`config.mk`:
```
export PLATFORM = asap7
export DESIGN_NAME = nibble_parity_tx
export DESIGN_NICKNAME = d
export VERILOG_FILES = /design/src/rtl/nibble_parity_pkg.sv /design/src/rtl/parity_generator.sv /design/src/rtl/nibble_parity_tx.sv
export SDC_FILE = /design/constraint.sdc
export NUM_CORES = 1
export LEC_CHECK = 0
export BUFFER_PORTS_ARGS = -buffer_cell BUFx2_ASAP7_75t_R
export CAP_MARGIN = 25
export CORE_MARGIN = 2.5
export CORE_UTILIZATION = 45
export CORNER = TC
export CTS_CLUSTER_DIAMETER = 40
export DETAILED_ROUTE_END_ITERATION = 12
export PLACE_DENSITY = 0.62
export SLEW_MARGIN = 20
export SYNTH_ARGS = -nofsm -noshare
export SYNTH_HDL_FRONTEND = slang
export SYNTH_SLANG_ARGS = --single-unit
```
`constraint.sdc`:
```
# times in ps, capacitances in fF
create_clock -name clk -period 360 [get_ports clk]
set_clock_uncertainty 20 [all_clocks]
set_input_delay 54 -clock clk [delete_from_list [all_inputs] [get_ports clk]]
set_output_delay 54 -clock clk [all_outputs]
set_load 1 [all_outputs]
```
`src/rtl/nibble_parity_pkg.sv`:
```
// Shared types and constants for the nibble parity serial transmitter.
package nibble_parity_pkg;

  localparam int FRAME_BITS = 7;
  localparam int DATA_BITS  = 4;

  typedef enum logic [2:0] {
    IDLE,
    START,
    DATA,
    PARITY,
    STOP
  } state_t;

endpackage

```
`src/rtl/parity_generator.sv`:
```
// Even-parity (XOR reduction) of one data nibble.
module parity_generator
  import nibble_parity_pkg::*;
(
  input  logic [DATA_BITS-1:0] data,
  output logic                 parity
);

  assign parity = ^data;

endmodule

```
`src/rtl/nibble_parity_tx.sv`:
```
// Serial transmitter: start, 4 data bits LSB first, parity, stop; each bit CLKS_PER_BIT cycles.
// Define ODD_PARITY_EN to send odd parity instead of even parity.
module nibble_parity_tx
  import nibble_parity_pkg::*;
#(
  parameter int CLKS_PER_BIT = 4
) (
  input  logic                 clk,
  input  logic                 rst,
  input  logic [DATA_BITS-1:0] data_in,
  input  logic                 in_valid,
  output logic                 in_ready,
  output logic                 tx_out,
  output logic                 busy,
  output logic                 frame_done
);

  localparam int CNT_W = (CLKS_PER_BIT > 1) ? $clog2(CLKS_PER_BIT) : 1;
  localparam logic [CNT_W-1:0] CNT_LAST = CNT_W'(CLKS_PER_BIT - 1);
  localparam logic [1:0] IDX_LAST = 2'(DATA_BITS - 1);

  // Valid/ready: a nibble is accepted on a rising edge where in_valid && in_ready;
  // in_ready is high only in IDLE, and in_valid while busy is simply ignored.
  state_t               state;
  logic [CNT_W-1:0]     cnt;
  logic [1:0]           bit_idx;
  logic [DATA_BITS-1:0] data_q;
  logic                 xor_par;
  logic                 par_bit;
  logic                 bit_end;
  logic                 done_next;

  parity_generator u_parity (
    .data   (data_q),
    .parity (xor_par)
  );

`ifdef ODD_PARITY_EN
  assign par_bit = ~xor_par;
`else
  assign par_bit = xor_par;
`endif

  assign in_ready = (state == IDLE);
  assign busy     = (state != IDLE);
  assign bit_end  = (cnt == CNT_LAST);

  // frame_done is registered, so raise it on the edge that enters the last stop cycle.
  assign done_next = ((state == STOP) && (int'(cnt) == CLKS_PER_BIT - 2)) ||
                     ((state == PARITY) && bit_end && (CLKS_PER_BIT == 1));

  always_ff @(posedge clk or posedge rst) begin
    if (rst) begin
      state      <= IDLE;
      cnt        <= '0;
      bit_idx    <= '0;
      data_q     <= '0;
      tx_out     <= 1'b1;
      frame_done <= 1'b0;
    end else begin
      frame_done <= done_next;
      case (state)
        IDLE: begin
          tx_out <= 1'b1;
          if (in_valid && in_ready) begin
            data_q <= data_in;
            state  <= START;
            tx_out <= 1'b0;
            cnt    <= '0;
          end
        end
        START: begin
          if (bit_end) begin
            cnt     <= '0;
            bit_idx <= '0;
            state   <= DATA;
            tx_out  <= data_q[0];
          end else begin
            cnt <= cnt + 1'b1;
          end
        end
        DATA: begin
          if (bit_end) begin
            cnt <= '0;
            if (bit_idx == IDX_LAST) begin
              bit_idx <= '0;
              state   <= PARITY;
              tx_out  <= par_bit;
            end else begin
              bit_idx <= bit_idx + 2'd1;
              tx_out  <= data_q[bit_idx + 2'd1];
            end
          end else begin
            cnt <= cnt + 1'b1;
          end
        end
        PARITY: begin
          if (bit_end) begin
            cnt    <= '0;
            state  <= STOP;
            tx_out <= 1'b1;
          end else begin
            cnt <= cnt + 1'b1;
          end
        end
        STOP: begin
          if (bit_end) begin
            cnt    <= '0;
            state  <= IDLE;
            tx_out <= 1'b1;
          end else begin
            cnt <= cnt + 1'b1;
          end
        end
        default: begin
          state  <= IDLE;
          cnt    <= '0;
          tx_out <= 1'b1;
        end
      endcase
    end
  end

endmodule
```
==> results.py <==
metrics = {
    "run_status": {
        "outcome": "completed",
    },
    "finish": {
        "multi_input_area_um2": 5.23,
        "n_antenna_cell": 0,
        "num-fill-cells": 125,
        "drive_gt1_share_pct": 32.4,
        "seq_area_um2": 4.93,
        "layout.nets": 110,
        "final_area_um2": 13.3,
        "syn_to_final_growth_pct": 20.3,
    },
    "detailed_routing": {
        "dr_wl_m4_um": 29,
        "wl_um": 181,
        "wl_m3_um": 80,
        "drtAntennaViolNets": 0,
        "drt_iter0_drc": 10,
        "drcViolationCount": 0,
        "wl_m2_um": 68,
        "firstDrtPassIters": 2,
        "vias": 702,
        "wl_per_cell_um": 1.33,
        "via_per_inst": 5.16,
    },
    "placement": {
        "globalplace.congestion": 0.473,
        "dpl_cell_area_um2": 13.0,
        "dpl_worst_slack_ps": 80.1,
        "hpwl_um": 148,
        "numPortBuffers": 10,
    },
    "floorplan": {
        "start_util_pct": 49.1,
        "die_height_um": 9.96,
        "die_x_um": 9.96,
        "dieArea_um2": 99.2,
        "coreArea_um2": 22.6,
        "rows": 17,
        "ios": 11,
    },
    "sta": {
        "max_freq_ghz": 3.54,
        "timing_hold_violations_final": 0,
        "relSlewSlack_pct": 65.8,
        "rsz0062_at_grt": "false",
        "setup_ws_ps": 77.3,
        "final_max_slew_viol_count": 0,
        "min_period_ps": 283,
        "setup_violations": 0,
        "fin_crit_sh_pct": 78.5,
        "tns_ps": 0,
        "tightest_slew_ps": 109,
    },
    "synthesis": {
        "synth_cell_types": 24,
        "seq_area_frac_synth_pct": 44.5,
        "async_reset_ff_share_pct": 100,
        "synthCells": 78,
        "ys_ff_latch": 13,
        "yosys_warnings": 1,
        "synth_ff_type": "DFFASRHQNx1",
        "avgSynthCellArea_um2": 0.142,
        "syn_area_um2": 11.1,
    },
    "setup_path": {
        "r2r-start": "state[2]$_DFFE_PP0P_",
        "critPathMaxStageDelay_ps": 89,
        "r2r_cells": 5,
        "crit_chain": "INVx1, XNOR2x2, AOI21x1, AND4x1, OR3x2",
        "cp_top_family": "flip-flops",
        "r2r_slack_ps": 77,
        "required_ps": 368,
        "path_buf_inv": 1,
        "start_kind": "register",
        "crit_type": "register to register",
        "slowest_stage": "DFFASRHQNx1",
        "reg2reg_to": "state[1]$_DFFE_PP0P_",
        "worst_setup_path_end_kind": "register",
        "critical_path_arrival_ps": 290,
        "critPathMaxFanout": 9,
    },
    "clock_tree": {
        "cts_resized": 0,
        "cts_root_buffer": "BUFx2",
        "clk_pin_slew_ps": 24,
        "clock_latency_ps": 41,
        "tritoncts": "done",
        "cts_sinks": 13,
        "cts_hold_buf": 0,
        "cts_setup_buffers": 0,
        "clock_path_buffers": 2,
        "cts.htree.levels": 1,
        "cts_made_buffers": 3,
    },
    "global_routing": {
        "grt_pass1_vias": 661,
        "grt.overflow.total": 0,
        "grt_start_max_net_pins": 14,
        "grt_first_pass_wirelength_um": 310,
        "grtUsageTotal_pct": 2.48,
    },
    "power_and_ir_drop": {
        "p_leak_nw": 8.13,
        "ir_worst_vdd_mv": 6.24,
        "power-per-cell-area_nw_per_um2": 19900,
        "power_mw": 0.265,
    },
    "hold_path": {
        "hp-class": "primary input to register",
        "min_from": "data_in[1]",
        "hold_path_depth": 2,
        "hold_end": "data_q[1]$_DFFE_PP0P_",
    },
    "job": {
        "cap_viol_max_count": 0,
    },
}
metal layers:
metal	vias to the layer above	GRT usage [%]	part of all wire, %
M4	6	2.37	16
M5	0	0.950	1.7
M1	292	-	-
M2	373	4.83	38
M6	0	0	0
M3	31	4.16	44
M7	-	0	0
worst max-delay path by stage:
stage / startpoint / to / slack [ps] / cells past startpoint
after global routing: state[2]$_DFFE_PP0P_ / state[1]$_DFFE_PP0P_ / 67 / 5
final: state[2]$_DFFE_PP0P_ / state[1]$_DFFE_PP0P_ / 77 / 5
after floorplan: state[1]$_DFFE_PP0P_ / state[1]$_DFFE_PP0P_ / 90 / 6
after global placement: state[2]$_DFFE_PP0P_ / state[1]$_DFFE_PP0P_ / 84 / 5
after CTS: state[2]$_DFFE_PP0P_ / state[1]$_DFFE_PP0P_ / 77 / 5
after detailed placement: state[2]$_DFFE_PP0P_ / state[1]$_DFFE_PP0P_ / 80 / 5
cell usage after synthesis (3+ instances only):
library cell / count / share of area (%)
INVx1: 13 / 5.1
XOR2x2: 3 / 4.3
OA21x2: 6 / 5.5
OR3x1: 3 / 2.4
NAND2x1: 5 / 4.0
NOR2x1: 3 / 2.4
AO21x1: 5 / 4.0
AND2x2: 3 / 2.4
AND3x1: 5 / 4.0
DFFASRHQNx1: 13 / 45
AND4x1: 3 / 2.8
where the power goes:
part,total (mW),internal [mW],switching (mW)
registers,0.0950,0.0693,0.0257
clock network,0.0249,0.0113,0.0136
logic,0.145,0.0834,0.0614
total,0.265,0.164,0.101
cell usage in the layout (no fill, tap or decap):
cell,count
OR2x2,1
AO21x1,5
AND2x4,1
NOR2x1,3
AND3x1,5
NAND2x1,5
BUFx2,14
AND4x1,3
AOI21x1,2
OAI22x1,1
OR3x2,1
TIEHIx1,13
XNOR2x2,2
OAI21x1,1
INVx1,13
AND2x2,3
DFFASRHQNx1,13
AO221x1,1
XOR2x2,3
OR3x1,3
OA211x2,1
OA21x2,6
AO32x1,1
AND3x4,1
stage by stage:
| step | util, % | hold WS, ps | instances |
|---|---|---|---|
| CTS | 59.0 | 11.2 | 136 |
| floorplan | - | 40.2 | 90 |
| finish | 59.0 | 12.2 | 136 |
| global route | 59.0 | 9.10 | 136 |
| detailed placement | 57.7 | 49.0 | 132 |
| global placement | 57.7 | 49.0 | 132 |
layout make-up:
type / instances / share of cell area (%)
multi-input cells: 49 / 39.3
tie cells: 13 / 4.27
clock buffers: 4 / 2.19
repair buffers: 10 / 5.48
well taps: 34 / 7.45
inverters: 13 / 4.27
flip-flops and latches: 13 / 37.0
cell families (layout without fill, tap and decap cells):
family	Yosys count	in the layout	synth area share, %
simple gates	26	26	22.7
compound gates	18	18	17.4
buf+inv	15	27	7.77
flops	13	13	44.5
xor+xnor	5	5	7.25
other cells	1	13	0.395
state kept, by name, summed over array words and instances (netlist names):
signal and cells:
state 3, frame_done 1, cnt 2, tx_out 1, bit_idx 2, data_q 4
Power figures use the tool's default switching activity.
